--- config.mk ---
export PLATFORM = asap7
export DESIGN_NAME = fetch_redirect_unit_flat
export DESIGN_NICKNAME = d
export VERILOG_FILES = /design/src/rtl/fetch_redirect_unit_if.sv /design/src/rtl/fetch_redirect_unit.sv /design/src/flat_wrapper.sv
export SDC_FILE = /design/constraint.sdc
export NUM_CORES = 1
export LEC_CHECK = 0
export ABC_AREA = 0
export BUFFER_PORTS_ARGS = -buffer_cell BUFx4_ASAP7_75t_R
export CORE_UTILIZATION = 25
export CORNER = TC
export DETAILED_ROUTE_END_ITERATION = 8
export PLACE_DENSITY_LB_ADDON = 0.05
export SLEW_MARGIN = 15
export SYNTH_ARGS = -nofsm -noshare
export SYNTH_HDL_FRONTEND = slang
export SYNTH_SLANG_ARGS = --single-unit
export TNS_END_PERCENT = 50
--- constraint.sdc ---
# times in ps, capacitances in fF
create_clock -name CLK -period 300 [get_ports CLK]
set_clock_uncertainty 15 [all_clocks]
set_input_delay 75 -clock CLK [delete_from_list [all_inputs] [get_ports CLK]]
set_output_delay 75 -clock CLK [all_outputs]
set_load 1 [all_outputs]
--- src/rtl/fetch_redirect_unit_if.sv ---
// Instruction-memory fetch bus: single outstanding req/gnt/rvalid.
// master = fetch unit, slave = instruction memory.
interface fetch_redirect_unit_if;
  logic        IMEM_REQ;
  logic [31:0] IMEM_ADDR;
  logic        IMEM_GNT;
  logic        IMEM_RVALID;
  logic [31:0] IMEM_RDATA;

  modport master (
    output IMEM_REQ,
    output IMEM_ADDR,
    input  IMEM_GNT,
    input  IMEM_RVALID,
    input  IMEM_RDATA
  );

  modport slave (
    input  IMEM_REQ,
    input  IMEM_ADDR,
    output IMEM_GNT,
    output IMEM_RVALID,
    output IMEM_RDATA
  );
endinterface

--- src/rtl/fetch_redirect_unit.sv ---
// OTTER fetch front end: PC register, redirect handling, imem fetch
// with a one-entry skid buffer toward decode.
module fetch_redirect_unit #(
  parameter logic [31:0] RESET_VEC = 32'h0000_0000,
  parameter logic [31:0] NOP_INSTR = 32'h0000_0013
) (
  input  logic        CLK,
  input  logic        RST_N,
  input  logic        STALL,
  input  logic        REDIRECT_VALID,
  input  logic [1:0]  REDIRECT_SEL,
  input  logic [31:0] JALR,
  input  logic [31:0] BRANCH,
  input  logic [31:0] JAL,
  fetch_redirect_unit_if.master imem,
  output logic        IF_VALID,
  output logic [31:0] IF_INSTR,
  output logic [31:0] IF_PC,
  output logic        FLUSH,
  output logic        MISALIGN
);

  typedef enum logic [2:0] {
    IDLE,
    REQ,
    WAIT,
    HOLD,
    DROP,
    HALT
  } state_t;

  state_t      state_q, state_d;
  logic [31:0] pc_q, pc_d;
  logic [31:0] raddr_q, raddr_d;
  logic        skid_v_q, skid_v_d;
  logic [31:0] skid_i_q, skid_i_d;
  logic [31:0] skid_p_q, skid_p_d;
  logic        ifv_q, ifv_d;
  logic [31:0] ifi_q, ifi_d;
  logic [31:0] ifp_q, ifp_d;
  logic        flush_q, flush_d;
  logic        mis_q, mis_d;

  logic        gnt;
  logic        rvalid;
  logic        redir;
  logic        slot_free;
  logic        in_flight;
  logic [31:0] tgt;

  assign gnt    = imem.IMEM_GNT;
  assign rvalid = imem.IMEM_RVALID;

  assign redir = REDIRECT_VALID
               && (REDIRECT_SEL != 2'b00)
               && (state_q != HALT);

  assign slot_free = !ifv_q || !STALL;

  // A response is still owed if we were waiting and it has not arrived,
  // or the request was just granted.
  assign in_flight =
      ((state_q == WAIT || state_q == DROP) && !rvalid)
      || (state_q == REQ && gnt);

  always_comb begin
    tgt = 32'h0;
    unique case (REDIRECT_SEL)
      2'b01:   tgt = JALR & ~32'h1;
      2'b10:   tgt = BRANCH;
      2'b11:   tgt = JAL;
      default: tgt = 32'h0;
    endcase
  end

  always_comb begin
    state_d  = state_q;
    pc_d     = pc_q;
    raddr_d  = raddr_q;
    skid_v_d = skid_v_q;
    skid_i_d = skid_i_q;
    skid_p_d = skid_p_q;
    ifv_d    = ifv_q;
    ifi_d    = ifi_q;
    ifp_d    = ifp_q;
    flush_d  = 1'b0;
    mis_d    = mis_q;

    if (ifv_q && !STALL) ifv_d = 1'b0;

    unique case (state_q)
      IDLE: state_d = REQ;
      REQ: begin
        if (gnt) begin
          raddr_d = pc_q;
          state_d = WAIT;
        end
      end
      WAIT: begin
        if (rvalid) begin
          pc_d = pc_q + 32'd4;
          if (slot_free) begin
            ifv_d   = 1'b1;
            ifi_d   = imem.IMEM_RDATA;
            ifp_d   = raddr_q;
            state_d = REQ;
          end else begin
            skid_v_d = 1'b1;
            skid_i_d = imem.IMEM_RDATA;
            skid_p_d = raddr_q;
            state_d  = HOLD;
          end
        end
      end
      HOLD: begin
        if (!STALL) begin
          ifv_d    = 1'b1;
          ifi_d    = skid_i_q;
          ifp_d    = skid_p_q;
          skid_v_d = 1'b0;
          state_d  = REQ;
        end
      end
      DROP: begin
        if (rvalid) state_d = REQ;
      end
      HALT: ifv_d = 1'b0;
      default: state_d = IDLE;
    endcase

    // Redirect wins over stall and over any same-cycle response.
    if (redir) begin
      ifv_d    = 1'b0;
      ifi_d    = NOP_INSTR;
      skid_v_d = 1'b0;
      flush_d  = 1'b1;
      if (tgt[1:0] != 2'b00) begin
        mis_d   = 1'b1;
        state_d = HALT;
      end else begin
        pc_d    = tgt;
        state_d = in_flight ? DROP : REQ;
      end
    end
  end

  always_ff @(posedge CLK or negedge RST_N) begin
    if (!RST_N) begin
      state_q  <= IDLE;
      pc_q     <= RESET_VEC;
      raddr_q  <= RESET_VEC;
      skid_v_q <= 1'b0;
      skid_i_q <= NOP_INSTR;
      skid_p_q <= 32'h0;
      ifv_q    <= 1'b0;
      ifi_q    <= NOP_INSTR;
      ifp_q    <= 32'h0;
      flush_q  <= 1'b0;
      mis_q    <= 1'b0;
    end else begin
      state_q  <= state_d;
      pc_q     <= pc_d;
      raddr_q  <= raddr_d;
      skid_v_q <= skid_v_d;
      skid_i_q <= skid_i_d;
      skid_p_q <= skid_p_d;
      ifv_q    <= ifv_d;
      ifi_q    <= ifi_d;
      ifp_q    <= ifp_d;
      flush_q  <= flush_d;
      mis_q    <= mis_d;
    end
  end

  assign imem.IMEM_REQ  = (state_q == REQ);
  assign imem.IMEM_ADDR = pc_q;
  assign IF_VALID       = ifv_q;
  assign IF_INSTR       = ifi_q;
  assign IF_PC          = ifp_q;
  assign FLUSH          = flush_q;
  assign MISALIGN       = mis_q;

endmodule

--- src/flat_wrapper.sv ---
// flat-port wrapper written by rule: the top's interface ports become plain ports
module fetch_redirect_unit_flat 
#(
  parameter logic [31:0] RESET_VEC = 32'h0000_0000,
  parameter logic [31:0] NOP_INSTR = 32'h0000_0013
)
  (CLK, RST_N, STALL, REDIRECT_VALID, REDIRECT_SEL, JALR, BRANCH, JAL, IF_VALID, IF_INSTR, IF_PC, FLUSH, MISALIGN, imem_IMEM_REQ, imem_IMEM_ADDR, imem_IMEM_GNT, imem_IMEM_RVALID, imem_IMEM_RDATA);
  fetch_redirect_unit_if imem_i ();
  input  logic CLK;
  input  logic RST_N;
  input  logic STALL;
  input  logic REDIRECT_VALID;
  input  logic [1:0] REDIRECT_SEL;
  input  logic [31:0] JALR;
  input  logic [31:0] BRANCH;
  input  logic [31:0] JAL;
  output logic IF_VALID;
  output logic [31:0] IF_INSTR;
  output logic [31:0] IF_PC;
  output logic FLUSH;
  output logic MISALIGN;
  output wire logic [$bits(imem_i.IMEM_REQ)-1:0] imem_IMEM_REQ;
  output wire logic [$bits(imem_i.IMEM_ADDR)-1:0] imem_IMEM_ADDR;
  input wire logic [$bits(imem_i.IMEM_GNT)-1:0] imem_IMEM_GNT;
  input wire logic [$bits(imem_i.IMEM_RVALID)-1:0] imem_IMEM_RVALID;
  input wire logic [$bits(imem_i.IMEM_RDATA)-1:0] imem_IMEM_RDATA;
  assign imem_IMEM_REQ = imem_i.IMEM_REQ;
  assign imem_IMEM_ADDR = imem_i.IMEM_ADDR;
  assign imem_i.IMEM_GNT = imem_IMEM_GNT;
  assign imem_i.IMEM_RVALID = imem_IMEM_RVALID;
  assign imem_i.IMEM_RDATA = imem_IMEM_RDATA;
  fetch_redirect_unit #(.RESET_VEC(RESET_VEC), .NOP_INSTR(NOP_INSTR)) u_core (.CLK(CLK), .RST_N(RST_N), .STALL(STALL), .REDIRECT_VALID(REDIRECT_VALID), .REDIRECT_SEL(REDIRECT_SEL), .JALR(JALR), .BRANCH(BRANCH), .JAL(JAL), .imem(imem_i), .IF_VALID(IF_VALID), .IF_INSTR(IF_INSTR), .IF_PC(IF_PC), .FLUSH(FLUSH), .MISALIGN(MISALIGN));
endmodule
==> results.ini, run 1 <==
[status]
status=finished with violations
violations=negative setup slack

[hold_path]
hold_end=u_core.skid_i_q[13]
min_from=imem_IMEM_RDATA[13]
holdPathStages=2
hold_path_class=in2reg

[final_layout]
fin_cells=1770
nNetsFinal=1711
fin_util_pct=35.3
diodes=0
fin_area_sq_um=214
syn2layout_area_growth_pct=40.2
drive_gt1_share_pct=43.6

[synthesis]
yosysUniqueCellTypes=33
synth_most_common_cell=DFFASRHQNx1
yosysSeqAreaShare_pct=47.3
ys_top_cells_by_count=DFFASRHQNx1, INVx1, AND2x2, BUFx2, NAND2x1
yosysTopAreaCellShare_pct=47.3
synth_warnings=1
synthesis.instances=1047
synth.avg_cell_area_sq_um=0.146
synth_area_leaders=DFFASRHQNx1, AND2x2, NAND2x1, AO21x1, BUFx2
synth_area_leader_cell=DFFASRHQNx1
async_reset_ff_share_pct=100
synth-main-ff-cell=DFFASRHQNx1
synth-seq-cells=190
synth.cell_area_sq_um=152

[power_and_ir_drop]
peakVddDrop_v=0.00534
pwr-share-clk_pct=19.1
combPwrFrac_pct=46.7
power.share.sequential_pct=34.2
p_leak_uw=0.185
internal_power_uw=2710
p_sw_uw=1340
power_density_nw_per_um2=18900
swShare_pct=33.1

[timing]
min_period_over_period_pct=107
fin_hold_ws_ps=6.24
hold_viol=0
fin_crit_ps=320
setup_slack_ps=-19.5
clock.fmax_mhz=3130
max_slew_margin_pct=57.3
final_max_slew_viol_count=0
setup_violations=73
worst_slew_pin_slew_ps=137
rsz0062_at_grt=true

[critical_path]
slowest_stage=DFFASRHQNx1
startpoint_type=flip-flop
r2r_end=u_core.imem.IMEM_ADDR[20]
worst_ep_arrival_time_ps=230
critPathMaxStageDelay_ps=61
end_kind=output pin
rr_worst_depth=6
r2r-start=u_core.imem.IMEM_ADDR[6]
worstPathCellList=BUFx3 > BUFx6f > AND3x4 > BUFx6f
cp.required_ps=210
cpMostUsedCell=BUFx6f
cp_max_fo=2
reg2reg_slack_ps=-18
crit_type=reg2out

[grt]
grt_max_degree=54
busiest_layer=M2
use_m2_pct=18.1
grt_use_m4_pct=3.45
grt_pass1_wl_um=6700
grt.overflow.total=0
grt.total_usage_pct=7.87
grt_use_m3_pct=15.2
grt_pass1_vias=10800

[place]
port_buffers=230
dp_cells=1670
dp_hpwl_um=3340
dp_slack_ps=-16.9
gp_congestion=0.560
placed_area_sq_um=194

[detailed_routing]
viasPerCell=6.62
routed_wl_um=4610
routedWlPerCell_um=2.60
num_vias=11700
drc=0
drtAntennaViolNets=0
drt_iter0_markers=248
firstDrtPassIters=4

[clock_tree]
clkTransAtPathRegs_ps=15
htree_levels=4
clockBufferDepth=2
cts-root-buf=BUFx8
cts_inserted_buffers=17
cts_tree=done
clk_latency_ps=83
clock_sinks=190

[floorplan]
die_x_um=26.7
dieArea_sq_um=712
die_y_um=26.7
rows=91
ios=236
core-area_sq_um=605
initial_core_util_pct=25.2

[run]
maxCapViolations=0

[cell families after synthesis]
group                     Yosys count  synth area share, %
AOI/OAI and AO/OA                 294                 22.4
xor gates and xnor gates           28                 2.99
buffers and inverters             186                 6.97
DFF                               190                 47.3
other                               2               0.0574
and+or+nand+nor                   347                 20.3
[flip-flops by register name (all words and copies together), names as in the netlist]
register / cells
u_core.FLUSH: 1
u_core.IF_PC: 30
u_core.state_q: 3
u_core.skid_p_q: 30
u_core.imem.IMEM_ADDR: 30
u_core.skid_i_q: 32
u_core.IF_INSTR: 32
u_core.MISALIGN: 1
u_core.raddr_q: 30
u_core.IF_VALID: 1
[worst max-delay path, delay by kind of cell (launching register included)]
family / cells / cell delay (ps)
buffers and inverters: 3 / 61
DFF: 1 / 61
and+or+nand+nor: 1 / 24
[what timing repair did]
item                       4_1_cts  5_1_grt
gates resized for setup        102       84
setup endpoints to repair      117      147
cloned                           6        4
hold buffers                     5        2
hold endpoints to repair        23        2
setup buffers                   45       12
pin swaps                       51       43
[layout by cell type, fill, tap and decap left out, types with 49 or more instances in the layout]
cell | Yosys | layout
OA21x2 | 50 | 50
INVx1 | 103 | 71
OR3x1 | 53 | 52
BUFx3 | 2 | 101
NAND2x1 | 76 | 74
AO21x1 | 72 | 72
DFFASRHQNx1 | 190 | 190
BUFx4 | 0 | 203
TIEHIx1 | 1 | 190
AND2x2 | 99 | 78
BUFx6f | 1 | 49
[cell type report]
type                            count  area, sq um
Clock buffer                       22         6.08
Sequential cell                   190         72.0
Clock inverter                     10         1.17
Tie cell                          194         8.49
Tap cell                          182         5.31
Multi-Input combinational cell    669         71.5
Timing Repair Buffer              398         43.7
Inverter                          105         5.45
Fill cell                        3025          391
[power by group through the flow]
stage          Clock (uW)  Sequential (uW)  Combinational (uW)
3_3_place_gp            0             1400                1610
3_5_place_dp            0             1400                1610
6_report              773             1390                1890
5_1_grt               814             1410                1990
4_1_cts               792             1380                1830
2_1_floorplan           0             1380                 973
[layer usage]
layer | share of wire (%) | routed length [um]
M7 | 0 | 0
M6 | 0 | 0
M5 | 2.9 | 133
M4 | 7.8 | 360
M3 | 47 | 2190
M2 | 42 | 1930
[through the flow]
| stage | total power (uW) | TNS, ps |
|---|---|---|
| 2_1_floorplan | 2350 | -20.0 |
| 3_3_place_gp | 3010 | -684 |
| 3_5_place_dp | 3010 | -795 |
| 4_1_cts | 4000 | -858 |
| 5_1_grt | 4220 | -1343 |
| 6_report | 4050 | -480 |
[how the worst max path moves through the flow]
stage,from,endpoint,slack (ps)
2_1_floorplan,u_core.imem.IMEM_ADDR[7],u_core.imem.IMEM_ADDR[26],-3
3_3_place_gp,imem_IMEM_RVALID,u_core.imem.IMEM_ADDR[11],-17
3_5_place_dp,imem_IMEM_RVALID,u_core.imem.IMEM_ADDR[11],-17
4_1_cts,u_core.state_q[2],imem_IMEM_REQ,-29
5_1_grt,u_core.state_q[0],imem_IMEM_REQ,-30
6_report,u_core.state_q[2],imem_IMEM_REQ,-20
No activity file was read; power rests on OpenSTA's default activity.
==> inputs of run 2 (changes only) <==
--- a/config.mk
+++ b/config.mk
@@ -7,9 +7,11 @@
 export LEC_CHECK = 0
 export ABC_AREA = 0
 export BUFFER_PORTS_ARGS = -buffer_cell BUFx4_ASAP7_75t_R
+export CORE_ASPECT_RATIO = 0.6
 export CORE_UTILIZATION = 25
 export CORNER = TC
 export DETAILED_ROUTE_END_ITERATION = 8
+export MAX_ROUTING_LAYER = M5
 export PLACE_DENSITY_LB_ADDON = 0.05
 export SLEW_MARGIN = 15
 export SYNTH_ARGS = -nofsm -noshare
==> results.ini, run 2 (synthesis results as in run 1) <==
[final_layout]
fin_util_pct=36.1  ; was 35.3%
final_common_cell=BUFx4  ; unchanged
final_cell_mix=BUFx4, DFFASRHQNx1, TIEHIx1  ; unchanged
diodes=0  ; unchanged
fin_cells=1787  ; was 1770
fillers=2990  ; was 3025
regArea_sq_um=72.0  ; unchanged
multi_input_area_sq_um=70.7  ; was 71.5 sq um
drive_gt1_share_pct=44.5  ; was 43.6%
nNetsFinal=1734  ; was 1711
syn2layout_area_growth_pct=42.4  ; was 40.2%

[critical_path]
worstPathCellList=BUFx3 > BUFx6f > NOR2x2 > AO21x1 > INVx2 > BUFx6f > AND3x4 > BUFx12f > OR4x1 > OA211x2  ; was BUFx3 > BUFx6f > AND3x4 > BUFx6f
end_kind=flip-flop  ; was output pin
cpMostUsedCell=BUFx6f  ; unchanged
critPathMaxStageDelay_ps=66  ; was 61 ps
cp_max_fo=6  ; was 2
worst_ep_arrival_time_ps=377  ; was 230 ps
startpoint_type=flip-flop  ; unchanged
slowest_stage=DFFASRHQNx1  ; unchanged
cp_top_family=buffers and inverters  ; was flip-flops
cp.required_ps=360  ; was 210 ps
cp.buffers_inverters=5  ; was 3
crit_type=reg2reg  ; was reg2out
reg2reg_slack_ps=-16  ; was -18 ps

[detailed_routing]
routed_wl_um=4890  ; was 4610 um
wl_m2_um=2390  ; was 1930 um
routedWlPerCell_um=2.74  ; was 2.60 um
viasPerCell=6.75  ; was 6.62
firstDrtPassIters=4  ; unchanged
drt_iter0_markers=216  ; was 248
routed-wl-m4_um=351  ; was 360 um
drtAntennaViolNets=0  ; unchanged
route.m3.wl_um=2010  ; was 2190 um
num_vias=12100  ; was 11700
drc=0  ; unchanged

[timing]
hold_viol=0  ; unchanged
setup_tns_ps=-457  ; was -480 ps
min_period_over_period_pct=105  ; was 107%
fin_crit_ps=316  ; was 320 ps
worst_slew_pin_slew_ps=95.3  ; was 137 ps
clock.fmax_mhz=3160  ; was 3130 MHz
setup_slack_ps=-16.4  ; was -19.5 ps
max_slew_margin_pct=70.2  ; was 57.3%
final_max_slew_viol_count=0  ; unchanged
rsz0062_at_grt=true  ; unchanged
setup_violations=83  ; was 73
fin_hold_ws_ps=7.29  ; was 6.24 ps

[grt]
grt.total_usage_pct=10.4  ; was 7.87%
grt_pass1_vias=10900  ; was 10800
grt.overflow.total=0  ; unchanged
grt_max_degree=67  ; was 54
grt_pass1_wl_um=6930  ; was 6700 um

[place]
gp_congestion=0.597  ; was 0.560
port_buffers=230  ; unchanged
dp_hpwl_um=3470  ; was 3340 um
dp_slack_ps=-16.9  ; about the same
dp_cells=1673  ; was 1670

[clock_tree]
cts_tree=done  ; unchanged
htree_levels=4  ; unchanged
clkTransAtPathRegs_ps=15  ; about the same
clock_sinks=190  ; unchanged
clockBufferDepth=2  ; unchanged
cts_inserted_buffers=17  ; unchanged
clk_latency_ps=83  ; about the same
cts-root-buf=BUFx8  ; unchanged

[hold_path]
hold_path_class=in2reg  ; unchanged

[floorplan]
die_x_um=33.9  ; was 26.7 um
die_y_um=21.1  ; was 26.7 um
ios=236  ; unchanged
initial_core_util_pct=25.4  ; was 25.2%
rows=70  ; was 91
dieArea_sq_um=716  ; was 712 sq um
core-area_sq_um=601  ; was 605 sq um

[run]
maxCapViolations=0  ; unchanged

[power_and_ir_drop]
p_leak_uw=0.191  ; was 0.185 uW
power_density_nw_per_um2=19000  ; was 18900 nW/um^2
peakVddDrop_v=0.00682  ; was 0.00534 V

[status]
violations=negative setup slack  ; unchanged
status=finished with violations  ; unchanged

==> run 2: cell count changes in the layout (fill, tap and decap cells not counted), moves of 2 or more <==
| cell | before | now |
|---|---|---|
| BUFx10 | 1 | 7 |
| INVx6 | 3 | 1 |
| INVx3 | 18 | 11 |
| BUFx2 | 8 | 11 |
| AND2x2 | 78 | 92 |
| BUFx12f | 12 | 17 |
| BUFx3 | 101 | 111 |
| INVx5 | 1 | 3 |
| BUFx8 | 5 | 3 |
| AND2x4 | 21 | 7 |
| BUFx4f | 23 | 17 |
| BUFx6f | 49 | 56 |
| INVx4 | 7 | 13 |
==> run 2: final cells by class <==
cell class,count,share of cell area (%)
clock buffers,21,2.75
clock inverters,11,0.826
inverters,105,2.57
multi-input cells,669,32.6
flip-flops and latches,190,33.2
well taps,176,2.36
tie cells,194,3.91
repair buffers,421,21.8
==> run 2: through the flow <==
step / instance area (sq um) / power, uW
CTS: 210 / 4020
floorplan: 161 / 2350
global placement: 195 / 3040
detailed placement: 195 / 3040
finish: 217 / 4130
global route: 217 / 4300
==> run 2: final timing paths <==
path                                     startpoint                         to  depth (start not counted)
worst max-delay path              u_core.state_q[0]  u_core.imem.IMEM_ADDR[29]                         10
worst max register to register    u_core.state_q[0]  u_core.imem.IMEM_ADDR[29]                         10
worst min register to register      u_core.MISALIGN            u_core.MISALIGN                          1
worst min-delay path            imem_IMEM_RDATA[20]        u_core.skid_i_q[20]                          2
max in group asynchronous                     RST_N         u_core.IF_INSTR[1]                          3
min in group asynchronous                     RST_N   u_core.imem.IMEM_ADDR[8]                          3
==> run 2: worst register-to-register path, stage delays in order, from the launching register on <==
cell and delay (ps):
DFFASRHQNx1 66, BUFx3 29, BUFx6f 18, NOR2x2 8, AO21x1 24, INVx2 15
BUFx6f 20, AND3x4 25, BUFx12f 20, OR4x1 36, OA211x2 35
==> run 2: where the power goes <==
group	internal (uW)	total [uW]	switching, uW
logic	1140	1950	806
clock network	442	790	348
registers	1150	1400	244
total	2730	4130	1400
==> run 2: timing repair <==
item / CTS / global route
hold endpoints to repair: 15 / 0
gates cloned: 3 / 15
endpoints found under the setup margin: 83 / 127
gates resized for setup: 93 / 105
hold buffers: 9 / 0
pin swaps: 22 / 62
setup buffers: 45 / 11
==> run 2: routing by layer <==
layer  global-route usage [%]  vias to the layer above  part of all wire [%]
M1                          -                     4438                     -
M2                       21.1                     6942                    49
M3                       13.4                      510                    41
M4                       3.22                      164                   7.2
M5                       1.79                        0                   2.8
M6                          -                        0                     0
M7                          -                        -                     0
==> inputs of run 3 (changes only) <==
--- a/config.mk
+++ b/config.mk
@@ -6,7 +6,7 @@
 export NUM_CORES = 1
 export LEC_CHECK = 0
 export ABC_AREA = 0
-export BUFFER_PORTS_ARGS = -buffer_cell BUFx4_ASAP7_75t_R
+export BUFFER_PORTS_ARGS = -buffer_cell BUFx2_ASAP7_75t_R
 export CORE_ASPECT_RATIO = 0.6
 export CORE_UTILIZATION = 25
 export CORNER = TC
==> results.ini, run 3 (synthesis results as in run 1) <==
[critical_path]
cp.required_ps=346  ; was 360 ps
critPathMaxStageDelay_ps=66  ; about the same
startpoint_type=flip-flop  ; unchanged
crit_type=reg2reg  ; unchanged
cp_top_family=simple AND/OR/NAND/NOR gates  ; was buffers and inverters
worstPathCellList=BUFx6f > BUFx6f > OR3x2 > BUFx6f > AND2x2 > OR3x1 > OAI21x1  ; was BUFx3 > BUFx6f > NOR2x2 > AO21x1 > INVx2 > BUFx6f > AND3x4 > BUFx12f > OR4x1 > OA211x2
cp.buffers_inverters=3  ; was 5
slowest_stage=DFFASRHQNx1  ; unchanged
worst_ep_arrival_time_ps=368  ; was 377 ps
cp_max_fo=16  ; was 6
end_kind=flip-flop  ; unchanged
cpMostUsedCell=BUFx6f  ; unchanged

[power_and_ir_drop]
pwr-share-clk_pct=20.3  ; was 19.1%
swShare_pct=35.8  ; was 33.8%
combPwrFrac_pct=43.9  ; was 47.1%
p_leak_uw=0.169  ; was 0.191 uW
p_sw_uw=1390  ; was 1400 uW
internal_power_uw=2500  ; was 2730 uW
power_density_nw_per_um2=18800  ; was 19000 nW/um^2
peakVddDrop_v=0.00590  ; was 0.00682 V
power.share.sequential_pct=35.8  ; was 33.8%

[timing]
hold_viol=0  ; unchanged
fin_hold_ws_ps=3.25  ; was 7.29 ps
fin_crit_ps=323  ; was 316 ps
rsz0062_at_grt=true  ; unchanged
final_max_slew_viol_count=0  ; unchanged
max_slew_margin_pct=65.4  ; was 70.2%
worst_slew_pin_slew_ps=111  ; was 95.3 ps
clock.fmax_mhz=3100  ; was 3160 MHz
setup_violations=86  ; was 83
min_period_over_period_pct=108  ; was 105%
setup_tns_ps=-1063  ; was -457 ps
setup_slack_ps=-22.7  ; was -16.4 ps

[floorplan]
die_x_um=33.9  ; unchanged
core-area_sq_um=601  ; unchanged
ios=236  ; unchanged
dieArea_sq_um=716  ; unchanged
initial_core_util_pct=25.4  ; unchanged
rows=70  ; unchanged
die_y_um=21.1  ; unchanged

[final_layout]
nNetsFinal=1722  ; was 1734
drive_gt1_share_pct=43.9  ; was 44.5%
final_common_cell=BUFx2  ; was BUFx4
diodes=0  ; unchanged
syn2layout_area_growth_pct=35.7  ; was 42.4%
final_cell_mix=BUFx2, DFFASRHQNx1, TIEHIx1  ; was BUFx4, DFFASRHQNx1, TIEHIx1

[place]
gp_congestion=0.607  ; was 0.597
port_buffers=230  ; unchanged
dp_slack_ps=-19.4  ; was -16.9 ps
dp_hpwl_um=3370  ; was 3470 um

[grt]
grt_pass1_wl_um=6710  ; was 6930 um
grt.overflow.total=0  ; unchanged
grt.total_usage_pct=10.1  ; was 10.4%
grt_max_degree=41  ; was 67
grt_pass1_vias=10600  ; was 10900

[detailed_routing]
viasPerCell=6.78  ; was 6.75
routedWlPerCell_um=2.68  ; was 2.74 um
num_vias=12000  ; was 12100
firstDrtPassIters=4  ; unchanged
drt_iter0_markers=255  ; was 216
drtAntennaViolNets=0  ; unchanged
drc=0  ; unchanged
routed_wl_um=4760  ; was 4890 um

[run]
maxCapViolations=0  ; unchanged

[status]
status=finished with violations  ; unchanged
violations=negative setup slack  ; unchanged

[hold_path]
hold_path_class=in2async  ; was in2reg

[clock_tree]
cts-root-buf=BUFx8  ; unchanged
clk_latency_ps=84  ; was 83 ps
htree_levels=4  ; unchanged
clock_sinks=190  ; unchanged
cts_tree=done  ; unchanged
clkTransAtPathRegs_ps=16  ; was 15 ps
clockBufferDepth=2  ; unchanged
cts_inserted_buffers=17  ; unchanged

[run 3: cell count changes in the layout (fill, tap and decap cells not counted), moves of 3 or more]
cell,change
BUFx10,-6
BUFx6f,-9
INVx3,-3
AND2x4,-5
BUFx4f,-8
AND2x2,+5
BUFx12f,-8
INVx4,-3
BUFx4,-202
BUFx3,-9
BUFx2,+229
INVx1,+4
[run 3: worst paths after layout]
| path | to | slack [ps] | from | cells after the start |
|---|---|---|---|---|
| setup / recovery | u_core.IF_PC[17] | -23 | u_core.state_q[0] | 7 |
| hold / removal | u_core.raddr_q[17] | 3 | RST_N | 2 |
| setup reg to reg | u_core.IF_PC[17] | -23 | u_core.state_q[0] | 7 |
| hold reg to reg | u_core.IF_PC[18] | 41 | u_core.IF_PC[18] | 1 |
| max in group asynchronous | u_core.IF_PC[4] | 160 | RST_N | 3 |
| min in group CLK | u_core.imem.IMEM_ADDR[21] | 10 | BRANCH[21] | 4 |
[run 3: layout make-up]
class,instances,area (sq um)
fill,3043,394
sequential,190,72.0
multi-input combinational,669,70.5
timing repair buffer,409,37.0
tie,194,8.49
inverter,105,5.42
clock buffer,17,5.31
tap,176,5.13
clock inverter,15,2.95
[run 3: per-layer routing]
layer / GRT usage (%) / routed length (um) / up-vias
M7: - / 0 / -
M6: - / 0 / 0
M5: 1.90 / 147 / 0
M4: 2.78 / 297 / 169
M3: 12.7 / 1950 / 517
M2: 21.2 / 2370 / 6925
M1: - / - / 4415
[run 3: timing repair]
item	CTS	global route
pin swaps	19	19
hold buffers	34	0
endpoints found under the setup margin	116	155
setup buffers	25	5
gates resized for setup	90	69
endpoints found under the hold margin	54	0
gates cloned	5	8
[run 3: power by group through the flow]
stage | Sequential, uW | Combinational (uW) | Clock [uW]
after floorplan | 1380 | 973 | 0
after global placement | 1410 | 1490 | 0
after detailed placement | 1410 | 1490 | 0
after CTS | 1390 | 1650 | 805
after global routing | 1420 | 1800 | 830
final | 1390 | 1710 | 788
[run 3: stage by stage]
stage	instance area, sq um	power, uW	std cells	utilization [%]
6_report	207	3890	1775	34.4
5_1_grt	207	4050	1775	34.4
4_1_cts	203	3840	1762	33.8
3_5_place_dp	188	2900	1667	31.2
3_3_place_gp	188	2900	1667	31.2
2_1_floorplan	161	2350	1239	-
